[src/rtl/mem_lower_pkg.sv]
// Shared types and helpers for the mem_1r1w read engine.
// Geometry, FSM states, buffer entry layout and address wrap.
package mem_lower_pkg;

  localparam int DEPTH      = 48;
  localparam int ADDR_WIDTH = 6;
  localparam int DATA_WIDTH = 64;
  localparam int LEN_WIDTH  = ADDR_WIDTH + 1;

  typedef enum logic [1:0] {
    IDLE  = 2'd0,
    RUN   = 2'd1,
    DRAIN = 2'd2
  } rd_state_e;

  typedef struct packed {
    logic [DATA_WIDTH-1:0] data;
    logic                  last;
  } rd_entry_t;

  // DEPTH need not be a power of two, so wrap explicitly
  function automatic logic [ADDR_WIDTH-1:0] wrap_inc(
    input logic [ADDR_WIDTH-1:0] a
  );
    if (a == ADDR_WIDTH'(DEPTH - 1)) begin
      return '0;
    end
    return a + ADDR_WIDTH'(1);
  endfunction

endpackage

[src/rtl/mem_1r1w_reader_skid.sv]
// Two-entry output FIFO for the read engine.
// Holds returned words until the consumer accepts them.
module mem_1r1w_reader_skid
  import mem_lower_pkg::*;
(
  input  logic                  clock,
  input  logic                  reset,
  input  logic                  push_i,
  input  logic [DATA_WIDTH-1:0] push_data_i,
  input  logic                  push_last_i,
  input  logic                  pop_i,
  output logic [DATA_WIDTH-1:0] head_data_o,
  output logic                  head_last_o,
  output logic [1:0]            count_o
);

  rd_entry_t  ent_q [2];
  logic       wr_ptr_q;
  logic       rd_ptr_q;
  logic [1:0] count_q;
  logic       do_push;
  logic       do_pop;
  rd_entry_t  push_ent;

  assign do_pop   = pop_i && (count_q != 2'd0);
  assign do_push  = push_i && ((count_q != 2'd2) || do_pop);
  assign push_ent = '{data: push_data_i, last: push_last_i};

  always_ff @(posedge clock) begin
    if (reset) begin
      ent_q[0] <= '0;
      ent_q[1] <= '0;
      wr_ptr_q <= 1'b0;
      rd_ptr_q <= 1'b0;
      count_q  <= 2'd0;
    end else begin
      if (do_push) begin
        ent_q[wr_ptr_q] <= push_ent;
        wr_ptr_q        <= ~wr_ptr_q;
      end
      if (do_pop) begin
        rd_ptr_q <= ~rd_ptr_q;
      end
      unique case ({do_push, do_pop})
        2'b10:   count_q <= count_q + 2'd1;
        2'b01:   count_q <= count_q - 2'd1;
        default: count_q <= count_q;
      endcase
    end
  end

  assign head_data_o = ent_q[rd_ptr_q].data;
  assign head_last_o = ent_q[rd_ptr_q].last;
  assign count_o     = count_q;

endmodule

[src/rtl/mem_1r1w_reader.sv]
// Streaming read engine for the R0 port of a latency-1 mem_1r1w.
// Base/length command in, valid/ready word stream out.
module mem_1r1w_reader
  import mem_lower_pkg::*;
(
  input  logic                  clock,
  input  logic                  reset,
  input  logic                  cmd_valid,
  output logic                  cmd_ready,
  input  logic [ADDR_WIDTH-1:0] cmd_base,
  input  logic [ADDR_WIDTH:0]   cmd_len,
  output logic                  out_valid,
  input  logic                  out_ready,
  output logic [DATA_WIDTH-1:0] out_data,
  output logic                  out_last,
  output logic                  cmd_err,
  output logic                  busy,
  output logic [ADDR_WIDTH-1:0] R0_addr,
  output logic                  R0_en,
  input  logic [DATA_WIDTH-1:0] R0_data
);

  rd_state_e             state_q;
  logic [ADDR_WIDTH-1:0] addr_q;
  logic [LEN_WIDTH-1:0]  rem_q;
  logic                  inflight_q;
  logic                  infl_last_q;
  logic                  err_q;

  logic       accept;
  logic       cmd_bad;
  logic       cmd_zero;
  logic       pop;
  logic       credit_ok;
  logic       issue;
  logic       last_issue;
  logic [1:0] count;
  logic [2:0] need;
  logic [2:0] avail;

  assign cmd_ready = (state_q == IDLE) && !reset;
  assign busy      = (state_q != IDLE);
  assign cmd_err   = err_q;
  assign accept    = cmd_valid && cmd_ready;
  assign cmd_bad   = (cmd_base >= ADDR_WIDTH'(DEPTH)) ||
                     (cmd_len > LEN_WIDTH'(DEPTH));
  assign cmd_zero  = (cmd_len == '0);

  assign out_valid = (count != 2'd0);
  assign pop       = out_valid && out_ready;

  // buffered + in-flight words after this cycle's pop must leave a slot
  assign need      = {1'b0, count} + {2'b00, inflight_q};
  assign avail     = 3'd1 + {2'b00, pop};
  assign credit_ok = (need <= avail);

  assign issue      = (state_q == RUN) && (rem_q != '0) &&
                      credit_ok && !reset;
  assign last_issue = issue && (rem_q == LEN_WIDTH'(1));

  assign R0_en   = issue;
  assign R0_addr = addr_q;

  always_ff @(posedge clock) begin
    if (reset) begin
      state_q     <= IDLE;
      addr_q      <= '0;
      rem_q       <= '0;
      inflight_q  <= 1'b0;
      infl_last_q <= 1'b0;
      err_q       <= 1'b0;
    end else begin
      err_q       <= accept && cmd_bad;
      inflight_q  <= issue;
      infl_last_q <= last_issue;
      if (issue) begin
        addr_q <= wrap_inc(addr_q);
        rem_q  <= rem_q - LEN_WIDTH'(1);
      end
      unique case (state_q)
        IDLE: begin
          if (accept && !cmd_bad && !cmd_zero) begin
            addr_q  <= cmd_base;
            rem_q   <= cmd_len;
            state_q <= RUN;
          end
        end
        RUN: begin
          if (last_issue) begin
            state_q <= DRAIN;
          end
        end
        DRAIN: begin
          if (pop && out_last) begin
            state_q <= IDLE;
          end
        end
        default: state_q <= IDLE;
      endcase
    end
  end

  mem_1r1w_reader_skid u_skid (
    .clock       (clock),
    .reset       (reset),
    .push_i      (inflight_q),
    .push_data_i (R0_data),
    .push_last_i (infl_last_q),
    .pop_i       (pop),
    .head_data_o (out_data),
    .head_last_o (out_last),
    .count_o     (count)
  );

endmodule
[config.mk]
export PLATFORM = asap7
export DESIGN_NAME = mem_1r1w_reader
export DESIGN_NICKNAME = d
export VERILOG_FILES = /design/src/rtl/mem_lower_pkg.sv /design/src/rtl/mem_1r1w_reader_skid.sv /design/src/rtl/mem_1r1w_reader.sv
export SDC_FILE = /design/constraint.sdc
export NUM_CORES = 1
export LEC_CHECK = 0
export ABC_AREA = 0
export BUFFER_PORTS_ARGS = -buffer_cell BUFx3_ASAP7_75t_R
export CORE_MARGIN = 1.2
export CORE_UTILIZATION = 51
export CORNER = BC
export CTS_CLUSTER_DIAMETER = 5
export DETAILED_ROUTE_END_ITERATION = 10
export GPL_ROUTABILITY_DRIVEN = 1
export PLACE_DENSITY = 0.82
export SYNTH_ARGS = -nofsm -noshare
export SYNTH_HDL_FRONTEND = slang
export SYNTH_HIERARCHICAL = 1
export SYNTH_MINIMUM_KEEP_SIZE = 0
export SYNTH_SLANG_ARGS = --single-unit
[constraint.sdc]
# times in ps, capacitances in fF
create_clock -name clock -period 390 [get_ports clock]
set_input_delay 78 -clock clock [delete_from_list [all_inputs] [get_ports clock]]
set_output_delay 78 -clock clock [all_outputs]
set_load 3 [all_outputs]
[asap7_excerpts/config.mk]
# From asap7/config.mk (excerpt)
# A value set with ?= is a default, which the design's own settings replace.
export DONT_USE_CELLS          = *x1p*_ASAP7* *xp*_ASAP7*
export DONT_USE_CELLS          += SDF* ICG*
export MIN_ROUTING_LAYER       ?= M2
export MIN_CLK_ROUTING_LAYER   ?= M4
export MAX_ROUTING_LAYER       ?= M7
[asap7_excerpts/tech.lef]
# From asap7/lef/asap7_tech_1x_201209.lef (excerpt)
LAYER M1
  TYPE ROUTING ;
  DIRECTION VERTICAL ;
  PITCH 0.036 ;
  WIDTH 0.018 ;
END M1
LAYER M2
  TYPE ROUTING ;
  DIRECTION HORIZONTAL ;
  WIDTH 0.018 ;
  PITCH 0.045 0.036 ;
END M2
LAYER M3
  TYPE ROUTING ;
  DIRECTION VERTICAL ;
  PITCH 0.036 ;
  WIDTH 0.018 ;
END M3
LAYER M4
  TYPE ROUTING ;
  DIRECTION HORIZONTAL ;
  PITCH 0.048 ;
  WIDTH 0.024 ;
END M4
LAYER M5
  TYPE ROUTING ;
  DIRECTION VERTICAL ;
  PITCH 0.048 ;
  WIDTH 0.024 ;
END M5
LAYER M6
  TYPE ROUTING ;
  DIRECTION HORIZONTAL ;
  PITCH 0.064 ;
  WIDTH 0.032 ;
END M6
LAYER M7
  TYPE ROUTING ;
  DIRECTION VERTICAL ;
  PITCH 0.064 ;
  WIDTH 0.032 ;
  TYPE ROUTING ;
  DIRECTION VERTICAL ;
END M7
# From asap7/lef/asap7sc7p5t_28_R_1x_220121a.lef (excerpt)
SITE asap7sc7p5t
  CLASS CORE ;
  SIZE 0.054 BY 0.270 ;
END asap7sc7p5t
[asap7_excerpts/setRC.tcl]
# From asap7/setRC.tcl (excerpt)
# Resistance in kohm and capacitance in fF, per um of wire. Final timing uses extracted values instead.
set_layer_rc -layer M2 -resistance 4.62311E-02 -capacitance 1.84542E-01
set_layer_rc -layer M3 -resistance 3.63251E-02 -capacitance 1.53955E-01
set_layer_rc -layer M4 -resistance 2.03083E-02 -capacitance 1.89434E-01
set_layer_rc -layer M5 -resistance 1.93005E-02 -capacitance 1.71593E-01
set_layer_rc -layer M6 -resistance 1.18619E-02 -capacitance 1.76146E-01
set_layer_rc -layer M7 -resistance 1.25311E-02 -capacitance 1.47030E-01
set_wire_rc -signal -resistance 3.23151E-02 -capacitance 1.73323E-01
set_wire_rc -clock -resistance 5.13971E-02 -capacitance 1.44549E-01
[asap7_excerpts/cells.lib]
/* Parts of the Liberty data used for synthesis and timing (excerpt, values as in the source).
   Cells: for some kinds of gate, the type with the most total area after synthesis (run 1). Some
   cells of the worst setup path after layout (run 1) are included. Delay tables are given for some
   arcs of that path. Further tables are examples, with their first few index points only. Units and
   nominal conditions, the same in each file, are given once. Other cells, attributes and tables are
   omitted. */
/* asap7/lib/NLDM/asap7sc7p5t_AO_RVT_FF_nldm_211120.lib.gz */
library (asap7sc7p5t_AO_RVT_FF_nldm_211120) {
  delay_model : table_lookup;
  capacitive_load_unit (1,ff);
  leakage_power_unit : "1pW";
  time_unit : "1ps";
  voltage_unit : "1V";
  nom_temperature : 0;
  nom_voltage : 0.77;
  operating_conditions (PVT_0P77V_0C) {
    process : 1;
    temperature : 0;
    voltage : 0.77;
  }
  cell (AO22x2_ASAP7_75t_R) {
    area : 0.1458;
    leakage_power () {
      value : 123.291;
    }
    pin (Y) {
      direction : output;
      function : "(A1 * A2) + (B1 * B2)";
    }
    pin (A1) {
      direction : input;
      capacitance : 0.572704;
    }
    pin (A2) {
      direction : input;
      capacitance : 0.622443;
    }
    pin (B1) {
      direction : input;
      capacitance : 0.609381;
    }
    pin (B2) {
      direction : input;
      capacitance : 0.648766;
    }
  }
}
/* asap7/lib/NLDM/asap7sc7p5t_INVBUF_RVT_FF_nldm_220122.lib.gz */
library (asap7sc7p5t_INVBUF_RVT_FF_nldm_211120) {
  lu_table_template (delay_template_7x7_x1) {
    variable_1 : input_net_transition;
    variable_2 : total_output_net_capacitance;
  }
  cell (BUFx3_ASAP7_75t_R) {
    area : 0.08748;
    pin (Y) {
      direction : output;
      function : "A";
      timing () {
        related_pin : "A";
        timing_sense : positive_unate;
        timing_type : combinational;
        cell_fall (delay_template_7x7_x1) {
          index_1 ("5, 10, 20, 40, 80, 160, 320");
          index_2 ("1.44, 2.88, 5.76, 11.52, 23.04, 46.08, 92.16");
          values ( \
            "12.1753, 13.7857, 16.5021, 21.2998, 30.376, 48.2728, 83.9723", \
            "13.7892, 15.4008, 18.1104, 22.91, 31.9999, 49.9048, 85.5989", \
            "16.8735, 18.4813, 21.196, 26.0084, 35.091, 52.977, 88.6855", \
            "21.4569, 23.1935, 26.0286, 30.9357, 40.0614, 57.9568, 93.6266", \
            "27.9178, 29.7985, 32.795, 37.8172, 47.0131, 64.9496, 100.498", \
            "36.7644, 38.8452, 42.1467, 47.4446, 56.6964, 74.5096, 110.114", \
            "49.6091, 51.953, 55.6697, 61.3955, 71.0156, 88.8578, 124.479" \
          );
        }
      }
    }
    pin (A) {
      direction : input;
      capacitance : 0.693513;
    }
  }
  cell (INVx1_ASAP7_75t_R) {
    area : 0.04374;
    leakage_power () {
      value : 32.6162;
    }
    pin (Y) {
      direction : output;
      function : "!A";
    }
    pin (A) {
      direction : input;
      capacitance : 0.683716;
    }
  }
}
/* asap7/lib/NLDM/asap7sc7p5t_OA_RVT_FF_nldm_211120.lib.gz */
library (asap7sc7p5t_OA_RVT_FF_nldm_211120) {
  power_lut_template (power_template_7x7_x1) {
    variable_1 : input_transition_time;
    variable_2 : total_output_net_capacitance;
  }
  cell (OA21x2_ASAP7_75t_R) {
    area : 0.10206;
    leakage_power () {
      value : 118.393;
    }
    pin (Y) {
      direction : output;
      function : "(A1 * B) + (A2 * B)";
      internal_power () {
        related_pin : "B";
        when : "(!A1 * A2)";
        rise_power (power_template_7x7_x1) {
          index_1 ("5, 10, 20");
          index_2 ("1.44, 2.88, 5.76");
          values ( \
            "0.2211, 0.231332, 0.242734", \
            "0.215092, 0.224645, 0.236653", \
            "0.210249, 0.217085, 0.221296" \
          );
        }
      }
    }
    pin (A1) {
      direction : input;
      capacitance : 0.618357;
    }
    pin (A2) {
      direction : input;
      capacitance : 0.64849;
    }
    pin (B) {
      direction : input;
      capacitance : 0.636321;
    }
  }
}
/* asap7/lib/NLDM/asap7sc7p5t_SIMPLE_RVT_FF_nldm_211120.lib.gz */
library (asap7sc7p5t_SIMPLE_RVT_FF_nldm_250407) {
  cell (OR4x1_ASAP7_75t_R) {
    area : 0.10206;
    cell_leakage_power : 68.2901;
    leakage_power () {
      value : 68.2901;
    }
    pin (Y) {
      direction : output;
      function : "(A) + (B) + (C) + (D)";
    }
    pin (A) {
      direction : input;
      capacitance : 0.65693;
    }
    pin (B) {
      direction : input;
      capacitance : 0.613645;
    }
    pin (C) {
      direction : input;
      capacitance : 0.612334;
    }
    pin (D) {
      direction : input;
      capacitance : 0.630443;
    }
  }
}
/* asap7/lib/NLDM/asap7sc7p5t_SEQ_RVT_FF_nldm_220123.lib */
library (asap7sc7p5t_SEQ_RVT_FF_nldm_220123) {
  lu_table_template (delay_template_7x7) {
    variable_1 : input_net_transition;
    variable_2 : total_output_net_capacitance;
  }
  power_lut_template (passive_power_template_7x1) {
    variable_1 : input_transition_time;
  }
  cell (DFFHQNx1_ASAP7_75t_R) {
    area : 0.2916;
    leakage_power () {
      value : 150.698;
    }
    pin (QN) {
      direction : output;
      function : "IQN";
      timing () {
        related_pin : "CLK";
        timing_sense : non_unate;
        timing_type : rising_edge;
        cell_fall (delay_template_7x7) {
          index_1 ("5, 10, 20, 40, 80, 160, 320");
          index_2 ("0.72, 1.44, 2.88, 5.76, 11.52, 23.04, 46.08");
          values ( \
            "32.221, 35.789, 41.5655, 50.4255, 65.2031, 92.4605, 145.878", \
            "33.746, 37.3171, 43.095, 51.954, 66.7169, 93.9906, 147.409", \
            "36.461, 40.0331, 45.8049, 54.6668, 69.46, 96.7046, 150.123", \
            "40.3932, 43.9543, 49.7248, 58.5865, 73.3693, 100.627, 154.045", \
            "45.564, 49.1282, 54.8955, 63.7651, 78.5317, 105.809, 159.231", \
            "52.3004, 55.8437, 61.6145, 70.4879, 85.2735, 112.537, 165.966", \
            "60.604, 64.1543, 69.9242, 78.7897, 93.5819, 120.861, 174.31" \
          );
        }
      }
    }
    pin (CLK) {
      direction : input;
      capacitance : 0.52201;
      internal_power () {
        when : "(!D * !QN)";
        fall_power (passive_power_template_7x1) {
          index_1 ("5, 10, 20");
          values ( \
            "0.729938, 0.724046, 0.718802" \
          );
        }
      }
    }
    pin (D) {
      direction : input;
      capacitance : 0.62135;
    }
    ff (IQN,IQNN) {
      clocked_on : "CLK";
      next_state : "!D";
    }
  }
}
---- Word level (Yosys, flattened, before mapping) ----
Memories as Yosys holds them, arrays and structs flattened. A register that Yosys moved wholly into a read port is not among the register bits.
Index checks and enable logic that the tools add are counted.
word-level totals
  flip-flop bits (word level) ............. 22
  memories kept ........................... 1
  logic and storage cells ................. 83
  output and inout port bits .............. 76
  bits of input ports ..................... 81
  memory bits (writable) .................. 130
memory list
  memory        depth  width  rd ports  clocked after memory_dff  wr ports  RTL line                    text
  u_skid.ent_q  2      65     1         1                         2         mem_1r1w_reader_skid.sv:17  rd_entry_t ent_q [2];
cells by class
  reduce and logical (&&, ||, !) cells .... 26
  $lt $le $gt $ge ......................... 3
  add/subtract/negate cells ............... 6
  equal/unequal tests ..................... 10
  bitwise operators ....................... 2
  muxes and demuxes ....................... 26
operator list
  cell                                                                    count
  65-bit two-way mux                                                      1
  65-bit OR reduction                                                     1
  6-bit two-way mux                                                       5
  7-bit two-way mux                                                       3
  1-bit logical AND                                                       13
  1-bit two-way mux                                                       12
  7-bit by 1-bit equality test with 1-bit output (second input constant)  1
  7-bit by 6-bit > comparator with 1-bit output (second input constant)   1
  7-bit zero test                                                         1
  7-bit nonzero test                                                      1
  7-bit by 1-bit subtractor with 7-bit output (second input constant)     1
  6-bit by 1-bit adder with 6-bit output (second input constant)          1
  6-bit equality test (second input constant)                             1
  6-bit >= comparator (second input constant)                             1
  2-bit two-way mux                                                       3
  2-bit != test (second input constant)                                   3
  2-bit case mux with 3 select lines                                      1
  2-bit nonzero test                                                      3
  2-bit by 1-bit equality test with 1-bit output (second input constant)  2
  2-bit equality test (second input constant)                             2
  2-bit case mux with 2 select lines                                      1
  2-bit by 1-bit adder with 3-bit output                                  1
  3-bit by 2-bit <= comparator with 1-bit output                          1
  1-bit zero test                                                         3
  8 further kinds                                                         10

---- Depth between registers and ports, before layout ----
Gate-level depths: netlist (run 1).
  depth after elaboration ................. 12
  gate-level depth with buffers ........... 9
  gate-level depth less buffers ........... 7

---- Modules after synthesis ----
Netlist (run 1), hierarchy kept.
by module, submodules not included
  module                area each (um^2)  times used  cells an instance
  mem_1r1w_reader_skid  93.254            1           744
  mem_1r1w_reader       15.382            1           130

---- Worst setup path after synthesis (run 1) ----
OpenSTA, ideal clock, no wires.
  kind .................................... in2out
  start ................................... input reset
  end ..................................... output R0_en
  path slack .............................. 143.2 ps
  data required time ...................... 312.0 ps
  stages .................................. 5
  arrival time ............................ 168.8 ps
  path through ............................ BUFx12f OR3x1 AOI211x1 AND2x2 BUFx4f
between the ends
  cells in the longest elaborated chain, start to end .. 2
RTL lines
  element            RTL line               text
  from (decl)        mem_1r1w_reader.sv:7   input logic reset,
  1-bit zero test    mem_1r1w_reader.sv:58  credit_ok && !reset;
  1-bit logical AND  mem_1r1w_reader.sv:58
  to (decl)          mem_1r1w_reader.sv:19  output logic R0_en,
No other way between the ends.

---- Final worst setup path (run 1) ----
  start ................................... register u_skid.count_q[0] (netlist: u_skid/count_o[0])
  end ..................................... output R0_en
between the ends
  cells in the longest elaborated chain, start to end .. 6
  elaborated cells between the ends (all ways) .. 7
  those cells by class .................... add/sub: 2; order compare: 1; reduce/logical: 4
RTL lines
  element                                           RTL line                    text
  from (decl)                                       mem_1r1w_reader_skid.sv:20  logic [1:0] count_q;
  from (signal assigned)                            mem_1r1w_reader_skid.sv:45  2'b10: count_q <= count_q + 2'd1;
  from (signal assigned)                            mem_1r1w_reader_skid.sv:46  2'b01: count_q <= count_q - 2'd1;
  from (signal assigned)                            mem_1r1w_reader_skid.sv:47  default: count_q <= count_q;
  2-bit nonzero test                                mem_1r1w_reader.sv:49       assign out_valid = (count != 2'd0);
  1-bit logical AND                                 mem_1r1w_reader.sv:50       assign pop = out_valid && out_ready;
  1-bit by 1-bit adder with 2-bit output            mem_1r1w_reader.sv:54       assign avail = 3'd1 + {2'b00, pop};
  3-bit by 2-bit <= comparator with 1-bit output *  mem_1r1w_reader.sv:55       assign credit_ok = (need <= avail);
  1-bit logical AND *                               mem_1r1w_reader.sv:57       assign issue = (state_q == RUN) && (rem_q != '0) &&
  1-bit logical AND *                               mem_1r1w_reader.sv:58
Mark *: on every way between the ends. The rest lies on a longest branch, timed or not.

---- Cells and area after synthesis (run 1), for the excerpt's cell types ----
cells by type
  cell type         count  total area (um^2)
  DFFHQNx1          153    44.615
  OA21x2            137    13.982
  AO22x2            50     7.290
  OR4x1             67     6.838
  INVx1             154    6.736
  BUFx3             18     1.575
  other types (28)  295    27.600
  all cells         874    108.636

---- Cell delays on the worst setup path of the routed design (run 1) ----
Loads are pin plus wire capacitance. Wire resistance can move a delay away from a plain table lookup.
launch
  kind .................................... reg2out
  launch clock arrival .................... 61.8 ps
arc by arc
  cell type  timing arc  edges         wire delay to the input (ps)  input transition (ps)  fanout  output load (fF)  arc delay (ps)
  DFFHQNx1   CLK -> QN   rise -> fall  0.0                           13.6                   6       5.26              51.1
  INVx1      A -> Y      fall -> rise  0.2                           37.6                   4       2.99              21.0
  AO21x1     A1 -> Y     rise -> rise  0.3                           26.7                   1       1.19              16.8
  AOI211x1   A2 -> Y     rise -> fall  0.1                           10.8                   1       0.72              13.2
  BUFx3      A -> Y      fall -> fall  0.1                           19.8                   11      8.77              23.2
  AND2x2     A -> Y      fall -> fall  1.3                           19.4                   15      11.40             31.7
  BUFx3      A -> Y      fall -> fall  2.2                           34.1                   1       3.31              22.1
end of the path
  arrival time ............................ 245.2 ps
  data required time ...................... 312.0 ps
  path slack .............................. 66.8 ps

==> impl_metrics.py, run 1 <==
metrics = {
    "synth": {
        "yosysSeqAreaShare_pct": 41.07,
        "syn_nets": 955,
        "synthArstFlopShare_pct": 0,
        "synth_cell_type_count": 34,
        "yosys_warnings": 33,
        "avgSynthCellArea_um2": 0.1243,
        "ys_ff_latch": 153,
        "syn_inst": 874,
        "synth_area_um2": 108.6,
        "synthFlopType": "DFFHQNx1",
    },
    "clock_tree": {
        "postCtsSetupBuffers": 0,
        "cts-resized-gates": 0,
        "clock_tree.root_cell": "BUFx4",
        "clock_sinks": 153,
        "clkTransAtPathRegs_ps": 14,
        "cts_tree": "built",
        "clk_latency_ps": 62,
        "htree_levels": 4,
        "cts_buffers": 17,
        "cts_hold_buffers": 0,
        "cts_buffer_depth": 2,
    },
    "cells_and_area": {
        "nNetsFinal": 1075,
        "fin_area_um2": 128.2,
        "mostFrequentLayoutCells": "162 x BUFx3, 154 x INVx1, 151 x DFFHQNx1",
        "syn_to_final_growth_pct": 18.00,
        "layout-drive-gt1-share_pct": 41.31,
        "final_common_cell": "BUFx3",
        "antenna_cells": 0,
        "final_cells": 1113,
    },
    "status": {
        "outcome": "complete, no violations",
    },
    "worst_setup_path": {
        "critPathLaunch": "u_skid/count_o[0]",
        "crit_chain": "INVx1 -> AO21x1 -> AOI211x1 -> BUFx3 -> AND2x2 -> BUFx3",
        "rr_startpoint": "u_skid/count_o[0]",
        "critPathSlowestCell": "DFFHQNx1",
        "end_kind": "primary output",
        "crit_top_cell": "BUFx3",
        "cp.required_ps": 312,
        "cp-start-kind": "flop",
        "cp_slowest_stage_delay_ps": 51,
        "worstSetupPathType": "flop to primary output",
        "worstPathMaxFanout": 15,
        "arrival_ps": 245,
    },
    "detailed_routing": {
        "via_count": 7635,
        "drt_iter0_markers": 149,
        "first_pass_iters": 4,
        "vias_per_cell": 6.860,
        "drc_errors": 0,
        "wire_per_inst_um": 1.868,
        "ant_nets": 0,
        "routed_wl_mm": 2.079,
    },
    "floorplanning": {
        "start_util_pct": 52.26,
        "core_um2": 207.9,
        "die_w_um": 16.99,
        "fp.dieH_um": 16.99,
        "io_pins": 157,
        "fp-row-count": 53,
        "dieArea_um2": 288.8,
    },
    "grt": {
        "overflow": 0,
        "grt_pass1_wl_mm": 3.360,
        "gr-usage-all-layers_pct": 8.842,
        "grt_pass1_vias": 7338,
        "grt_max_degree": 67,
    },
    "hold_path": {
        "worst_hold_startpoint": "R0_data[0]",
        "hp-class": "primary input to flop",
    },
    "power": {
        "p_int_mw": 1.076,
        "switchingPower_mw": 0.3360,
        "p_leak_nw": 89.09,
        "pwr-share-seq_pct": 43.9,
        "ir_worst_vdd_mv": 2.955,
        "power_density_nw_per_um2": 11020,
        "pwr-share-clk_pct": 46.5,
        "pwr-share-comb_pct": 9.6,
        "p_sw_share_pct": 23.79,
    },
    "sta": {
        "finalCritPeriodShare_pct": 82.86,
        "drv_slew": 0,
        "tightestPinTransition_ps": 179.4,
        "post-route-min-period_ps": 323.2,
        "fmax_mhz": 3094,
        "finalSetupViolations": 0,
        "fin_skew_ps": 3.993,
        "rsz0062_at_grt": "false",
        "slew_headroom_pct": 43.94,
        "fin_setup_tns_ps": 0,
        "hold_viol": 0,
    },
    "place": {
        "io_buffer_count": 156,
        "dp_cells": 1081,
        "placed_area_um2": 121.5,
        "gp_congestion": 0.5297,
        "place_hpwl_mm": 1.411,
    },
    "job": {
        "cap_violations": 0,
    },
}
power by group through the flow:
stage	combinational, mW	sequential (mW)	clock, mW
final	0.136	0.620	0.656
after global placement	0.136	0.639	0
after detailed placement	0.136	0.639	0
after CTS	0.137	0.620	0.661
after floorplan	0.0919	0.638	0
after global routing	0.142	0.620	0.678
synthesized netlist by cell type (2+ instances only):
cell	number	area [um2]
INVx1	154	6.736
DFFHQNx1	153	44.61
OA21x2	137	13.98
NOR2x1	76	6.648
NAND2x1	72	6.299
OR4x1	67	6.838
AO22x2	50	7.290
BUFx2	44	3.208
AO21x1	19	1.662
BUFx3	18	1.575
AO22x1	15	1.968
AND3x1	11	0.9623
AND2x2	10	0.8748
AO32x1	6	0.6998
OR3x1	6	0.5249
BUFx4f	5	0.5832
AOI21x1	4	0.4666
AND4x1	3	0.3062
OR2x2	3	0.2624
AO221x1	2	0.2916
AO222x2	2	0.3499
AOI211x1	2	0.3499
NOR3x1	2	0.3208
OA211x2	2	0.2333
XOR2x2	2	0.3208
through the flow:
stage	setup slack, ps	hold slack [ps]	utilization [%]	power [mW]
final	66.83	29.14	61.67	1.412
after global routing	56.78	24.63	61.67	1.441
after CTS	67.27	26.57	61.67	1.418
after detailed placement	79.89	42.92	58.43	0.7753
after global placement	81.89	43.11	58.43	0.7746
after floorplan	143.2	40.86	-	0.7300
path summary, 6_finish.rpt:
| kind | end | slack, ps | cells after the start |
|---|---|---|---|
| max | R0_en | 67 | 6 |
| min | u_skid/ent_q[0][1] | 29 | 2 |
| max reg2reg | u_skid/ent_q[1][6] | 84 | 9 |
| min reg2reg | rem_q[6] | 44 | 2 |
layout make-up:
| type | instances | area [um2] |
|---|---|---|
| Multi-Input combinational cell | 496 | 51.55 |
| Inverter | 157 | 6.969 |
| Clock buffer | 24 | 5.336 |
| Clock inverter | 8 | 1.385 |
| Sequential cell | 153 | 44.66 |
| Fill cell | 1145 | 79.68 |
| Timing Repair Buffer | 169 | 15.19 |
| Tap cell | 106 | 3.091 |
per-layer routing:
metal / routed length (um) / track usage (%) / vias up
M3: 956 / 16.93 / 399
M4: 190 / 2.891 / 107
M1: - / - / 3145
M6: 0 / 0 / 0
M2: 830 / 20.18 / 3984
M7: 0 / 0 / -
M5: 101 / 3.356 / 0
critical path: cells and delay by family (launching register included):
family	cells	cell delay, ps
AOI/OAI and AO/OA	2	30
buffers and inverters	3	66
DFF	1	51
and+or+nand+nor	1	32
cell families (layout without fill, tap and decap cells):
logic type      after synthesis  after routing  synth area share, %
flops                       153            153                41.07
xor+xnor                      2              2               0.2953
buf+inv                     225            358                11.60
compound gates              240            240                25.34
simple gates                254            254                21.70
sequential cells by signal, indices dropped and copies added, names as in the netlist, named ones only:
name / count
u_skid/rd_ptr_q: 1
u_skid/ent_q: 130
state_q: 2
rem_q: 7
cmd_err: 1
infl_last_q: 1
inflight_q: 1
R0_addr: 6
u_skid/count_o: 2
u_skid/wr_ptr_q: 1
Power figures use the tool's default switching activity.
==> run 2, diff against run 1 <==
--- a/config.mk
+++ b/config.mk
@@ -13,7 +13,7 @@
 export CTS_CLUSTER_DIAMETER = 5
 export DETAILED_ROUTE_END_ITERATION = 10
 export GPL_ROUTABILITY_DRIVEN = 1
-export PLACE_DENSITY = 0.82
+export PLACE_DENSITY = 0.85
 export SYNTH_ARGS = -nofsm -noshare
 export SYNTH_HDL_FRONTEND = slang
 export SYNTH_HIERARCHICAL = 1
==> constraint.sdc (replaced) <==
# times in ps, capacitances in fF
create_clock -name clock -period 280 [get_ports clock]
set_input_delay 56 -clock clock [delete_from_list [all_inputs] [get_ports clock]]
set_output_delay 56 -clock clock [all_outputs]
set_load 3 [all_outputs]
==> run 2 against run 1 <==
Net effect: setup slack worse by 61 ps; first-iteration DRC count is 40% higher; via count is 0.97% higher; total power is 37% higher; non-clock buffer count is 9 higher; count of clock-buffer cells in the layout is 3 lower; largest cell class unchanged; clock skew is 0.13 ps higher; critical path depth is 2 lower; sequential cell count stayed put; critical path type unchanged; highest routed layer unchanged; register-to-register slack worse by 61 ps; sequential share of layout area is 0.28 points lower; largest power group unchanged.
==> impl_metrics.py, run 2 (synthesis results as in run 1) <==
metrics = {
    "detailed_routing": {
        "vias_per_cell": 6.871,
        "wl_m2_um": 836,
        "route.m4.wl_um": 222,
        "first_pass_iters": 3,
        "drt_iter0_markers": 209,
        "wire_per_inst_um": 1.930,
        "routed_wl_mm": 2.165,
        "wl_m3_mm": 1.031,
        "drc_errors": 0,
        "via_count": 7709,
        "ant_nets": 0,
    },
    "floorplanning": {
        "io_pins": 157,
        "core_um2": 207.9,
        "fp-row-count": 53,
        "dieArea_um2": 288.8,
        "start_util_pct": 52.26,
        "fp.dieH_um": 16.99,
        "die_w_um": 16.99,
    },
    "worst_setup_path": {
        "worstPathMaxFanout": 43,
        "cp-start-kind": "flop",
        "critPathSlowestCell": "DFFHQNx3",
        "crit_chain": "BUFx6f -> NAND2x1 -> OA21x2 -> BUFx3",
        "cp.required_ps": 224,
        "cp_slowest_stage_delay_ps": 54,
        "worstSetupPathType": "flop to primary output",
        "arrival_ps": 218,
        "reg2reg_depth": 8,
        "end_kind": "primary output",
    },
    "cells_and_area": {
        "regMostFlops": "u_skid/ent_q",
        "antenna_cells": 0,
        "mostFrequentLayoutCells": "168 x BUFx3, 154 x INVx1, 150 x DFFHQNx1",
        "layout-drive-gt1-share_pct": 42.32,
        "final_common_cell": "BUFx3",
        "syn_to_final_growth_pct": 18.99,
        "final_cells": 1122,
        "n_fill_cell": 1090,
        "nNetsFinal": 1084,
        "largest_register_ffs": 130,
    },
    "clock_tree": {
        "clkTransAtPathRegs_ps": 17,
        "clock_sinks": 153,
        "cts_tree": "built",
        "htree_levels": 4,
        "cts_buffer_depth": 2,
        "clk_latency_ps": 62,
        "clock_tree.root_cell": "BUFx4",
        "cts_buffers": 17,
    },
    "hold_path": {
        "hp-class": "primary input to flop",
        "worstHoldPathCells": 2,
    },
    "power": {
        "pwr-share-seq_pct": 44.4,
        "p_int_mw": 1.452,
        "power_density_nw_per_um2": 15020,
        "pwr-share-comb_pct": 10.0,
        "switchingPower_mw": 0.4885,
        "p_leak_nw": 91.62,
        "ir_worst_vdd_mv": 5.047,
        "p_sw_share_pct": 25.17,
        "pwr-share-clk_pct": 45.5,
    },
    "sta": {
        "post-route-min-period_ps": 273.9,
        "rsz0062_at_grt": "true",
        "finalSetupViolations": 0,
        "fin_hold_ws_ps": 5.060,
        "drv_slew": 0,
        "finalCritPeriodShare_pct": 97.82,
        "slew_headroom_pct": 51.25,
        "hold_viol": 0,
        "fmax_mhz": 3651,
        "tightestPinTransition_ps": 156.0,
        "fin_skew_ps": 4.122,
    },
    "grt": {
        "grt_max_degree": 96,
        "overflow": 0,
        "gr-usage-all-layers_pct": 9.065,
        "grt_pass1_vias": 7135,
        "grt_pass1_wl_mm": 3.406,
    },
    "status": {
        "outcome": "complete, no violations",
    },
    "place": {
        "io_buffer_count": 156,
        "dp_cells": 1085,
        "gp_congestion": 0.5248,
        "place_hpwl_mm": 1.464,
    },
    "job": {
        "cap_violations": 0,
    },
}
## run 2: what timing repair did
item | 4_1_cts | 5_1_grt
endpoints found under the hold margin | 0 | 0
endpoints found under the setup margin | 1 | 27
resized for setup | 2 | 4
hold buffers | 0 | 0
pin swaps | 0 | 1
setup buffers | 2 | 3
## run 2: worst max-delay path, delay by kind of cell, from the launching register on
kind / cells / cell delay (ps)
AND/OR/NAND/NOR: 1 / 19
buffers and inverters: 2 / 39
flip-flops: 1 / 54
AO/OA/AOI/OAI: 1 / 18
## run 2: final timing paths
path	end	startpoint	slack, ps
worst max-delay path	out_data[47]	flop	6
worst min-delay path	u_skid/ent_q[0][44]	R0_data[43]	5
worst max register to register	u_skid/ent_q[0][25]	u_skid/count_o[0]	23
worst min register to register	u_skid/ent_q[0][0]	infl_last_q	43
## run 2: final cells by class
class	count	area, um2	share of cell area [%]
Clock inverter	11	1.575	1.218
Tap cell	106	3.091	2.391
Clock buffer	21	4.709	3.643
Sequential cell	153	44.67	34.56
Multi-Input combinational cell	496	51.80	40.07
Inverter	157	6.969	5.391
Timing Repair Buffer	178	16.45	12.72
## run 2: layer usage
| metal | part of all wire [%] | global-route usage [%] | vias to the layer above |
|---|---|---|---|
| M6 | 0 | 0 | 0 |
| M7 | 0 | 0 | - |
| M5 | 3.5 | 2.560 | 0 |
| M2 | 39 | 20.49 | 3992 |
| M4 | 10 | 3.151 | 93 |
| M3 | 48 | 18.03 | 462 |
| M1 | - | - | 3162 |
## run 2: power groups by stage
stage          Combinational (mW)  Clock (mW)  Sequential, mW
2_1_floorplan               0.128           0           0.889
5_1_grt                     0.203       0.916           0.862
6_report                    0.195       0.884           0.862
4_1_cts                     0.195       0.891           0.862
3_5_place_dp                0.192           0           0.890
3_3_place_gp                0.191           0           0.890
## run 2: stage by stage
step / TNS (ps) / total power [mW] / setup slack [ps] / area [um2] / util [%]
2_1_floorplan: 0 / 1.017 / 47.86 / 108.6 / -
3_3_place_gp: 0 / 1.081 / 29.30 / 122.2 / 58.80
3_5_place_dp: 0 / 1.082 / 27.61 / 122.2 / 58.80
4_1_cts: 0 / 1.949 / 4.837 / 128.8 / 61.94
5_1_grt: -1.870 / 1.981 / -1.646 / 129.3 / 62.19
6_report: 0 / 1.941 / 6.091 / 129.3 / 62.19
